$ cat config.mk
export PLATFORM = ihp-sg13g2
export DESIGN_NAME = if_fetch_unit_flat
export DESIGN_NICKNAME = d
export VERILOG_FILES = /design/src/rtl/if_fetch_unit_pkg.sv /design/src/rtl/if_fetch_unit_if.sv /design/src/rtl/if_fetch_unit_skid.sv /design/src/rtl/if_fetch_unit.sv /design/src/flat_wrapper.sv
export SDC_FILE = /design/constraint.sdc
export NUM_CORES = 1
export LEC_CHECK = 0
export BUFFER_PORTS_ARGS = -buffer_cell sg13g2_buf_2
export CAP_MARGIN = 20
export CORE_MARGIN = 20
export CORE_UTILIZATION = 25
export CTS_CLUSTER_DIAMETER = 100
export DETAILED_ROUTE_END_ITERATION = 10
export PLACE_DENSITY = 0.47
export SLEW_MARGIN = 30
export SYNTH_ARGS = -nofsm -noshare
export SYNTH_HDL_FRONTEND = slang
export SYNTH_SLANG_ARGS = --single-unit
$ cat constraint.sdc
create_clock -name clk -period 2.7 [get_ports clk]
set_input_delay 0.405 -clock clk [delete_from_list [all_inputs] [get_ports clk]]
set_output_delay 0.405 -clock clk [all_outputs]
set_load 0.01 [all_outputs]
$ cat src/rtl/if_fetch_unit_pkg.sv
// rv_pipe_pkg: shared pipeline widths, the NOP encoding
// and the fetch FSM state type.
package rv_pipe_pkg;

  localparam int PC_W    = 64;
  localparam int INSTR_W = 32;

  localparam logic [31:0] NOP_INSTR = 32'h0000_0013;

  typedef enum logic {
    FETCH = 1'b0,
    FULL  = 1'b1
  } fetch_state_t;

endpackage

$ cat src/rtl/if_fetch_unit_if.sv
// Instruction-memory req/ack bus between the fetch stage
// (master) and instruction memory (slave).
interface if_fetch_unit_if #(
  parameter int PC_W    = 64,
  parameter int INSTR_W = 32
) ();

  logic               imem_req;
  logic [PC_W-1:0]    imem_addr;
  logic               imem_ack;
  logic [INSTR_W-1:0] imem_rdata;

  modport master (
    output imem_req,
    output imem_addr,
    input  imem_ack,
    input  imem_rdata
  );

  modport slave (
    input  imem_req,
    input  imem_addr,
    output imem_ack,
    output imem_rdata
  );

endinterface

$ cat src/rtl/if_fetch_unit_skid.sv
// fetch_skid_buf: one-entry {instr, pc} holding slot used
// when a fetch lands while ID is stalled.
module fetch_skid_buf #(
  parameter int PC_W    = 64,
  parameter int INSTR_W = 32
) (
  input  logic               clk,
  input  logic               reset,
  input  logic               i_load,
  input  logic               i_unload,
  input  logic               i_clear,
  input  logic [INSTR_W-1:0] i_instr,
  input  logic [PC_W-1:0]    i_pc,
  output logic [INSTR_W-1:0] o_instr,
  output logic [PC_W-1:0]    o_pc,
  output logic               o_full
);

  logic               r_full;
  logic [INSTR_W-1:0] r_instr;
  logic [PC_W-1:0]    r_pc;

  always_ff @(posedge clk) begin
    if (reset) begin
      r_full <= 1'b0;
    end else if (i_clear | i_unload) begin
      r_full <= 1'b0;
    end else if (i_load) begin
      r_full <= 1'b1;
    end
  end

  always_ff @(posedge clk) begin
    if (reset) begin
      r_instr <= '0;
      r_pc    <= '0;
    end else if (i_load) begin
      r_instr <= i_instr;
      r_pc    <= i_pc;
    end
  end

  assign o_instr = r_instr;
  assign o_pc    = r_pc;
  assign o_full  = r_full;

endmodule

$ cat src/rtl/if_fetch_unit.sv
// if_fetch_unit: fetch stage owning the fetch PC, the imem
// handshake, ID back-pressure and EX redirects.
module if_fetch_unit #(
  parameter int              PC_W     = rv_pipe_pkg::PC_W,
  parameter int              INSTR_W  = rv_pipe_pkg::INSTR_W,
  parameter logic [PC_W-1:0] RESET_PC = '0
) (
  input  logic               clk,
  input  logic               reset,
  input  logic               stall_i,
  input  logic               redirect_valid,
  input  logic [PC_W-1:0]    redirect_pc,
  if_fetch_unit_if.master    imem,
  output logic [INSTR_W-1:0] instruction_out,
  output logic [PC_W-1:0]    pc_out,
  output logic               valid_out
);

  import rv_pipe_pkg::*;

  fetch_state_t r_state;
  fetch_state_t w_state_nxt;

  logic [PC_W-1:0]    r_fetch_pc;
  logic [PC_W-1:0]    r_redir_hold;
  logic [PC_W-1:0]    r_pc_out;
  logic [INSTR_W-1:0] r_instr;
  logic               r_kill;
  logic               r_valid;

  logic [PC_W-1:0]    w_target;
  logic [INSTR_W-1:0] w_skid_instr;
  logic [PC_W-1:0]    w_skid_pc;
  logic               w_skid_full;
  logic               w_req;
  logic               w_ack;
  logic               w_fresh;
  logic               w_slot_free;
  logic               w_load_out;
  logic               w_load_skid;
  logic               w_unload;

  assign w_target    = {redirect_pc[PC_W-1:2], 2'b00};
  assign w_ack       = w_req & imem.imem_ack;
  // ack data is usable only if no redirect killed it
  assign w_fresh     = w_ack & ~r_kill & ~redirect_valid;
  assign w_slot_free = ~r_valid | ~stall_i;
  assign w_load_out  = w_fresh & w_slot_free;
  assign w_load_skid = w_fresh & ~w_slot_free;
  assign w_unload    = (r_state == FULL) & w_skid_full
                     & ~stall_i & ~redirect_valid;

  always_ff @(posedge clk) begin
    if (reset) begin
      r_state <= FETCH;
    end else begin
      r_state <= w_state_nxt;
    end
  end

  always_comb begin
    w_state_nxt = r_state;
    unique case (r_state)
      FETCH: if (w_load_skid) w_state_nxt = FULL;
      FULL: begin
        if (redirect_valid | ~stall_i) w_state_nxt = FETCH;
      end
    endcase
  end

  always_comb begin
    w_req = 1'b0;
    unique case (r_state)
      FETCH: w_req = ~reset;
      FULL:  w_req = 1'b0;
    endcase
  end

  assign imem.imem_req  = w_req;
  assign imem.imem_addr = r_fetch_pc;

  // an un-acked request stays on the bus; kill drops its data
  always_ff @(posedge clk) begin
    if (reset) begin
      r_fetch_pc   <= RESET_PC;
      r_redir_hold <= RESET_PC;
      r_kill       <= 1'b0;
    end else if (redirect_valid) begin
      if (w_ack | (r_state == FULL)) begin
        r_fetch_pc <= w_target;
        r_kill     <= 1'b0;
      end else begin
        r_redir_hold <= w_target;
        r_kill       <= 1'b1;
      end
    end else if (w_ack) begin
      r_fetch_pc <= r_kill ? r_redir_hold
                           : r_fetch_pc + PC_W'(4);
      r_kill     <= 1'b0;
    end
  end

  always_ff @(posedge clk) begin
    if (reset) begin
      r_valid  <= 1'b0;
      r_instr  <= INSTR_W'(NOP_INSTR);
      r_pc_out <= '0;
    end else if (redirect_valid) begin
      r_valid <= 1'b0;
      r_instr <= INSTR_W'(NOP_INSTR);
    end else if (w_load_out) begin
      r_valid  <= 1'b1;
      r_instr  <= imem.imem_rdata;
      r_pc_out <= r_fetch_pc;
    end else if (w_unload) begin
      r_valid  <= 1'b1;
      r_instr  <= w_skid_instr;
      r_pc_out <= w_skid_pc;
    end else if (~stall_i) begin
      r_valid <= 1'b0;
    end
  end

  fetch_skid_buf #(
    .PC_W    (PC_W),
    .INSTR_W (INSTR_W)
  ) u_skid (
    .clk      (clk),
    .reset    (reset),
    .i_load   (w_load_skid),
    .i_unload (w_unload),
    .i_clear  (redirect_valid),
    .i_instr  (imem.imem_rdata),
    .i_pc     (r_fetch_pc),
    .o_instr  (w_skid_instr),
    .o_pc     (w_skid_pc),
    .o_full   (w_skid_full)
  );

  assign instruction_out = r_instr;
  assign pc_out          = r_pc_out;
  assign valid_out       = r_valid;

endmodule

$ cat src/flat_wrapper.sv
// flat-port wrapper written by rule: the top's interface ports become plain ports
module if_fetch_unit_flat import rv_pipe_pkg::*;
#(
  parameter int              PC_W     = rv_pipe_pkg::PC_W,
  parameter int              INSTR_W  = rv_pipe_pkg::INSTR_W,
  parameter logic [PC_W-1:0] RESET_PC = '0
)
  (clk, reset, stall_i, redirect_valid, redirect_pc, instruction_out, pc_out, valid_out, imem_imem_req, imem_imem_addr, imem_imem_ack, imem_imem_rdata);
  if_fetch_unit_if #(.PC_W(PC_W), .INSTR_W(INSTR_W)) imem_i ();
  input  logic clk;
  input  logic reset;
  input  logic stall_i;
  input  logic redirect_valid;
  input  logic [PC_W-1:0] redirect_pc;
  output logic [INSTR_W-1:0] instruction_out;
  output logic [PC_W-1:0] pc_out;
  output logic valid_out;
  output wire logic [$bits(imem_i.imem_req)-1:0] imem_imem_req;
  output wire logic [$bits(imem_i.imem_addr)-1:0] imem_imem_addr;
  input wire logic [$bits(imem_i.imem_ack)-1:0] imem_imem_ack;
  input wire logic [$bits(imem_i.imem_rdata)-1:0] imem_imem_rdata;
  assign imem_imem_req = imem_i.imem_req;
  assign imem_imem_addr = imem_i.imem_addr;
  assign imem_i.imem_ack = imem_imem_ack;
  assign imem_i.imem_rdata = imem_imem_rdata;
  if_fetch_unit #(.PC_W(PC_W), .INSTR_W(INSTR_W), .RESET_PC(RESET_PC)) u_core (.clk(clk), .reset(reset), .stall_i(stall_i), .redirect_valid(redirect_valid), .redirect_pc(redirect_pc), .imem(imem_i), .instruction_out(instruction_out), .pc_out(pc_out), .valid_out(valid_out));
endmodule
==> tab_implementation.tex, run 1 <==
\begin{tabular}{lr}
\hline
Metric & Value \\
\hline
\multicolumn{2}{l}{\textbf{Floorplan}} \\
Overall die area & 0.154 mm² \\
Die Wd & 393 µm \\
Effective utilization at floorplan & 0.254 \\
Chip Height & 393 µm \\
Boundary pin count & 263 \\
Total core area & 0.123 mm² \\
Cell row count & 92 \\
Tap cell count & 0 \\
\multicolumn{2}{l}{\textbf{Finish}} \\
Area growth from synthesis to layout & 22.9\% \\
Commonest cells after routing, fill and taps aside & sg13g2\_nand2\_1, sg13g2\_dfrbpq\_1, sg13g2\_tiehi \\
Post-layout utilization of the core & 0.312 \\
Number of nets in the final layout & 2,807 \\
Commonest non-fill, non-tap cell in the layout & sg13g2\_nand2\_1 \\
Fraction of layout instances using a drive strength above 1 & 0.128 \\
Fill count & 8,303 \\
Antenna fix cells & 0 \\
\multicolumn{2}{l}{\textbf{Pwr}} \\
Maximum ir drop on the vdd rail & 8600 µV \\
Leakage power of the design & 5410 nW \\
Pwr dens & 316 mW/mm² \\
Total Power & 12.1 mW \\
\multicolumn{2}{l}{\textbf{Global routing}} \\
Global-route wire length before repair & 127,000 µm \\
Number of global-route vias before repair & 16,800 \\
Overall routing resource usage & 0.0720 \\
Pin count of the biggest net entering global routing & 9 \\
Total overflow reported by the global router & 0 \\
Antenna violations before repair & 0 \\
\multicolumn{2}{l}{\textbf{Worst setup path}} \\
Kind of end point of the critical path & register \\
Critical path startpoint category & register \\
Max Fanout on Critical Path & 7 \\
Cell breakdown of the critical path & nand3\_1 -> nor2\_1 -> nand3\_1 -> nor3\_2 -> a22oi\_1 -> o21ai\_1 \\
Critical path required time & 2.84 ns \\
WS Path Type & register to register \\
Max stage delay on crit path & 0.38 ns \\
Slowest cell on the critical path & sg13g2\_nor2\_1 \\
CP dominant cell by count & sg13g2\_nand3\_1 \\
Crit path DAT & 2.24 ns \\
\multicolumn{2}{l}{\textbf{Routing}} \\
Total vias in the final route & 16,000 \\
Remaining antenna violation count & 0 \\
Total iterations of the first detailed-routing run & 4 \\
Remaining routing DRC violations & 0 \\
WL final & 87,100 µm \\
Routed wire per std cell & 32.0 µm \\
Detail-routed via count per cell & 5.88 \\
DRC violation total after the first TritonRoute iteration & 840 \\
\multicolumn{2}{l}{\textbf{Synth}} \\
Number of unique standard cell types used by synthesis & 34 \\
Yosys warns & 1 \\
Synth Register Bits & 316 \\
Commonest register cell after synthesis & sg13g2\_dfrbpq\_1 \\
Number of instances in the synthesized netlist & 2,062 \\
Proportion of synthesized chip area in sequential cells & 0.497 \\
Post-Syn Area & 0.0311 mm² \\
Mean area per synthesized cell & 15.1 µm² \\
\multicolumn{2}{l}{\textbf{Timing}} \\
Final-report max-slew violation count & 0 \\
Final critical-path share of the clock period & 0.776 \\
Max-fanout violation count & 0 \\
Count of endpoints failing hold in the final timing report & 0 \\
Clock period minus worst slack & 2.09 ns \\
Finish-stage setup viols & 0 \\
Clock skew after layout & 0.00621 ns \\
Worst Tran Pin Value & 0.591 ns \\
Setup\_tns & 0 ns \\
Remaining max-slew budget at the tightest pin & 0.764 \\
Highest achievable clock rate & 477 MHz \\
Unrepaired setup endpoints after global routing & false \\
\multicolumn{2}{l}{\textbf{Job}} \\
Maxcap violations & 0 \\
\multicolumn{2}{l}{\textbf{Placement}} \\
HPWL Detailed & 70,100 µm \\
Weighted congestion at the end of routability-driven global placement & 0.527 \\
Number of buffers added on ports & 256 \\
\multicolumn{2}{l}{\textbf{Clocking}} \\
Post-CTS setup-driven buffer insertion count & 0 \\
Number of buffers added by the clock tree synthesis step & 51 \\
Maximum buffer depth of the clock tree & 3 \\
Root Driver & sg13g2\_buf\_16 \\
Number of H-tree levels & 3 \\
Register clock-pin slew on the reported worst setup and hold paths & 0.03 ns \\
CTS sink count & 316 \\
Number of hold buffers added after CTS & 0 \\
TritonCTS clock tree & done \\
Clock network latency to the later pin of the worst-skew pair & 0.29 ns \\
Post-cts repair resize count & 0 \\
\multicolumn{2}{l}{\textbf{Status}} \\
Run status & completed \\
\multicolumn{2}{l}{\textbf{Worst hold path}} \\
Class of the most critical hold timing path & input pin to register \\
\hline
\end{tabular}
==> flip-flops by register name, indices dropped and copies added, names as in the netlist <==
| signal | cells |
|---|---|
| u_core.imem.imem_addr | 62 |
| u_core.instruction_out | 32 |
| u_core.pc_out | 62 |
| u_core.r_kill | 1 |
| u_core.r_redir_hold | 62 |
| u_core.r_state | 1 |
| u_core.u_skid.o_full | 1 |
| u_core.u_skid.o_instr | 32 |
| u_core.u_skid.o_pc | 62 |
| u_core.valid_out | 1 |
==> per-stage QoR <==
step / cells / setup WS (ns) / hold WS, ns / area (µm²)
after floorplan: 2380 / 1.11 / 0.276 / 33400
after global placement: 2653 / 0.453 / 0.282 / 35600
after detailed placement: 2653 / 0.397 / 0.290 / 35600
after CTS: 2718 / 0.569 / 0.209 / 38300
after global routing: 2718 / 0.356 / 0.211 / 38300
final: 2718 / 0.605 / 0.279 / 38300
==> routing by layer <==
metal | track usage | vias up | share of wire | wire (µm)
Metal5 | 0 | - | 0.00010 | 9
Metal1 | - | 8323 | - | -
Metal4 | 0.000435 | 2 | 0.018 | 1520
Metal2 | 0.159 | 7393 | 0.48 | 41700
Metal3 | 0.131 | 254 | 0.50 | 43800
==> cell type report <==
cell class | instances | area, µm² | area share
Inverter | 26 | 142 | 0.00370
Tie cell | 320 | 2320 | 0.0607
Clock buffer | 59 | 2680 | 0.0699
Multi-Input combinational cell | 1453 | 13200 | 0.344
Sequential cell | 316 | 15500 | 0.404
Clock inverter | 6 | 39.9 | 0.00104
Timing Repair Buffer | 538 | 4460 | 0.117
==> cell usage after synthesis, types with 14 or more instances <==
master / number / area [µm²]
sg13g2_a22oi_1: 25 / 271
sg13g2_nor2_1: 147 / 1070
sg13g2_a221oi_1: 110 / 1600
sg13g2_nand3_1: 60 / 544
sg13g2_nor4_1: 16 / 174
sg13g2_buf_1: 175 / 1270
sg13g2_o21ai_1: 98 / 889
sg13g2_nand2_1: 424 / 3080
sg13g2_nor3_1: 113 / 1030
sg13g2_dfrbpq_1: 316 / 15500
sg13g2_and3_1: 14 / 178
sg13g2_and2_1: 115 / 1040
sg13g2_inv_1: 26 / 142
sg13g2_buf_4: 23 / 334
sg13g2_a21oi_1: 237 / 2150
sg13g2_buf_2: 57 / 517
sg13g2_nand4_1: 30 / 327
==> report_power, final <==
group          internal (mW)  switching (mW)
sequential              6.52          0.0859
combinational          0.246           0.465
clock                   3.18            1.58
==> critical path, delay by kind of cell, from the launching register on <==
kind / cells / cell delay, ns
and+or+nand+nor: 4 / 1.42
AOI/OAI and AO/OA: 2 / 0.23
DFF: 1 / 0.30
==> final timing paths <==
| kind | start | to | slack [ns] | cells past startpoint |
|---|---|---|---|---|
| setup / recovery | u_core.imem.imem_addr[14]$_SDFFE_PP0P_ | u_core.imem.imem_addr[34]$_SDFFE_PP0P_ | 0.61 | 6 |
| hold / removal | reset | u_core.r_redir_hold[28]$_SDFFE_PP0P_ | 0.28 | 2 |
| setup reg to reg | u_core.imem.imem_addr[14]$_SDFFE_PP0P_ | u_core.imem.imem_addr[34]$_SDFFE_PP0P_ | 0.61 | 6 |
| hold reg to reg | u_core.instruction_out[1]$_SDFFE_PP1P_ | u_core.instruction_out[1]$_SDFFE_PP1P_ | 0.30 | 2 |
==> cell families (layout without fill, tap and decap cells) <==
group	count (synthesis)	in the layout	synth area share
AO/OA/AOI/OAI	476	476	0.160
buffers and inverters	291	629	0.0799
flip-flops	316	316	0.497
multiplexers	5	5	0.00291
other	2	320	0.000466
AND/OR/NAND/NOR	972	972	0.260
(Power assumes the default switching activity.)
==> inputs of run 2 (changes only) <==
Clock period 2.7 ns to 2.04 ns, I/O delays scaled along.
==> tab_implementation.tex, run 2 (synthesis gave the netlist of run 1 again) <==
\begin{tabular}{lr}
\hline
Metric & Value \\
\hline
\multicolumn{2}{l}{\textbf{Clocking}} \\
Number of H-tree levels & 3 \\
TritonCTS clock tree & done \\
Post-CTS setup-driven buffer insertion count & 0 \\
Maximum buffer depth of the clock tree & 3 \\
Number of buffers added by the clock tree synthesis step & 51 \\
Clock network latency to the later pin of the worst-skew pair & 0.29 ns \\
Post-cts repair resize count & 0 \\
CTS sink count & 316 \\
Root Driver & sg13g2\_buf\_16 \\
Register clock-pin slew on the reported worst setup and hold paths & 0.03 ns \\
Number of hold buffers added after CTS & 0 \\
\multicolumn{2}{l}{\textbf{Pwr}} \\
Part of the power in combinational logic & 0.061 \\
Leakage power of the design & 5370 nW \\
Maximum ir drop on the vdd rail & 18,100 µV \\
Switching power summed over all nets & 2.83 mW \\
Total Power & 16.0 mW \\
Relative contribution of the clock network to total power & 0.394 \\
Pwr dens & 411 mW/mm² \\
Fraction of power consumed by sequential logic & 0.545 \\
Switching fraction of total power & 0.177 \\
Internal power component & 13.2 mW \\
\multicolumn{2}{l}{\textbf{Finish}} \\
Fraction of layout instances using a drive strength above 1 & 0.135 \\
Area growth from synthesis to layout & 25.1\% \\
Post-route cell area & 0.0390 mm² \\
Commonest non-fill, non-tap cell in the layout & sg13g2\_nand2\_1 \\
Antenna fix cells & 0 \\
Total area of multi-input combinational cells & 0.0132 mm² \\
Fill count & 8,258 \\
Register area & 0.0155 mm² \\
Commonest cells after routing, fill and taps aside & sg13g2\_nand2\_1, sg13g2\_dfrbpq\_1, sg13g2\_tiehi \\
Number of nets in the final layout & 2,866 \\
\multicolumn{2}{l}{\textbf{Placement}} \\
HPWL Detailed & 71,100 µm \\
Dpl ws & 0.163 ns \\
Number of buffers added on ports & 256 \\
DP Area & 0.0363 mm² \\
Weighted congestion at the end of routability-driven global placement & 0.527 \\
\multicolumn{2}{l}{\textbf{Worst setup path}} \\
Kind of end point of the critical path & register \\
Beginning of the worst register-to-register path & u\_core.imem.imem\_addr[21]\$\_SDFFE\_PP0P\_ \\
WS Path Type & register to register \\
Critical path startpoint category & register \\
Max Fanout on Critical Path & 7 \\
Max stage delay on crit path & 0.31 ns \\
Slowest cell on the critical path & sg13g2\_nor4\_2 \\
Critical path origin & u\_core.imem.imem\_addr[21]\$\_SDFFE\_PP0P\_ \\
Cell breakdown of the critical path & nand3\_1 -> buf\_1 -> nor4\_2 -> nand4\_1 -> buf\_1 -> nor4\_1 -> o21ai\_1 -> a21oi\_1 \\
CP dominant cell by count & sg13g2\_buf\_1 \\
Critical path required time & 2.20 ns \\
Crit path DAT & 2.05 ns \\
\multicolumn{2}{l}{\textbf{Timing}} \\
Clock period minus worst slack & 1.89 ns \\
Max-fanout violation count & 0 \\
Worst Tran Pin Value & 0.415 ns \\
Remaining max-slew budget at the tightest pin & 0.834 \\
Final-report max-slew violation count & 0 \\
Finish-stage setup viols & 0 \\
Unrepaired setup endpoints after global routing & false \\
Setup\_tns & 0 ns \\
Highest achievable clock rate & 529 MHz \\
Final critical-path share of the clock period & 0.926 \\
Clock skew after layout & 0.00620 ns \\
Worst setup slack after layout & 0.151 ns \\
Hold WS & 0.195 ns \\
Count of endpoints failing hold in the final timing report & 0 \\
\multicolumn{2}{l}{\textbf{Floorplan}} \\
Total core area & 0.123 mm² \\
Die Wd & 393 µm \\
Chip Height & 393 µm \\
Tap cell count & 0 \\
Cell row count & 92 \\
Effective utilization at floorplan & 0.254 \\
Overall die area & 0.154 mm² \\
Boundary pin count & 263 \\
\multicolumn{2}{l}{\textbf{Routing}} \\
Routed length on Metal3 & 43,900 µm \\
Total iterations of the first detailed-routing run & 6 \\
Metal2 layer wirelength in the final routing & 41,900 µm \\
Remaining routing DRC violations & 0 \\
DRC violation total after the first TritonRoute iteration & 804 \\
WL final & 87,500 µm \\
Detail-routed via count per cell & 5.85 \\
Remaining antenna violation count & 0 \\
Total vias in the final route & 16,200 \\
Metal4 wire len & 1740 µm \\
Routed wire per std cell & 31.5 µm \\
\multicolumn{2}{l}{\textbf{Global routing}} \\
Overall routing resource usage & 0.0726 \\
Total overflow reported by the global router & 0 \\
Pin count of the biggest net entering global routing & 9 \\
Global-route wire length before repair & 128,000 µm \\
Number of global-route vias before repair & 17,000 \\
Antenna violations before repair & 0 \\
\multicolumn{2}{l}{\textbf{Job}} \\
Maxcap violations & 0 \\
\multicolumn{2}{l}{\textbf{Status}} \\
Run status & completed \\
\multicolumn{2}{l}{\textbf{Worst hold path}} \\
Class of the most critical hold timing path & input pin to register \\
Origin of the worst min-delay path & redirect\_pc[38] \\
\hline
\end{tabular}
==> run 2: changes by cell type in the layout (fill, tap and decap cells not counted) <==
cell and delta:
sg13g2_buf_16 +1, sg13g2_buf_1 +30, sg13g2_inv_2 -3, sg13g2_buf_8 +9
sg13g2_buf_4 +8, sg13g2_inv_1 +1, sg13g2_inv_4 +1, sg13g2_buf_2 +11
==> run 2: per-layer routing <==
metal,vias to the layer above,part of all wire,global-route usage
Metal5,-,0,0
Metal4,0,0.020,0.000734
Metal3,284,0.50,0.131
Metal2,7513,0.48,0.161
Metal1,8445,-,-
==> run 2: cell type report <==
type	instances	share of cell area
Clock inverter	5	0.000885
Timing Repair Buffer	597	0.132
Inverter	26	0.00363
Multi-Input combinational cell	1453	0.338
Sequential cell	316	0.397
Clock buffer	59	0.0687
Tie cell	320	0.0596
==> run 2: metrics by stage <==
step / instances / utilization
global placement: 2712 / 0.296
floorplan: 2380 / -
CTS: 2776 / 0.318
global route: 2776 / 0.318
detailed placement: 2712 / 0.296
finish: 2776 / 0.318
==> run 2: power by group through the flow <==
| stage | combinational, mW | sequential, mW | clock (mW) |
|---|---|---|---|
| 2_1_floorplan | 0.558 | 8.77 | 0 |
| 3_3_place_gp | 0.979 | 8.79 | 0 |
| 3_5_place_dp | 0.983 | 8.80 | 0 |
| 4_1_cts | 0.988 | 8.73 | 6.41 |
| 5_1_grt | 1.11 | 8.74 | 6.65 |
| 6_report | 0.980 | 8.73 | 6.31 |
==> run 2: path summary, 6_finish.rpt <==
kind                                                 end  slack (ns)  cells past startpoint
hold / removal      u_core.r_redir_hold[38]$_SDFFE_PP0P_        0.20                      3
setup / recovery  u_core.imem.imem_addr[57]$_SDFFE_PP0P_        0.15                      8
hold reg to reg     u_core.r_redir_hold[23]$_SDFFE_PP0P_        0.30                      2
setup reg to reg  u_core.imem.imem_addr[57]$_SDFFE_PP0P_        0.15                      8
==> run 2: worst max-delay path: cells and delay by family (launching register included) <==
kind,cells,cell delay [ns]
buffers and inverters,2,0.37
flip-flops,1,0.28
AND/OR/NAND/NOR,4,0.94
AO/OA/AOI/OAI,2,0.18
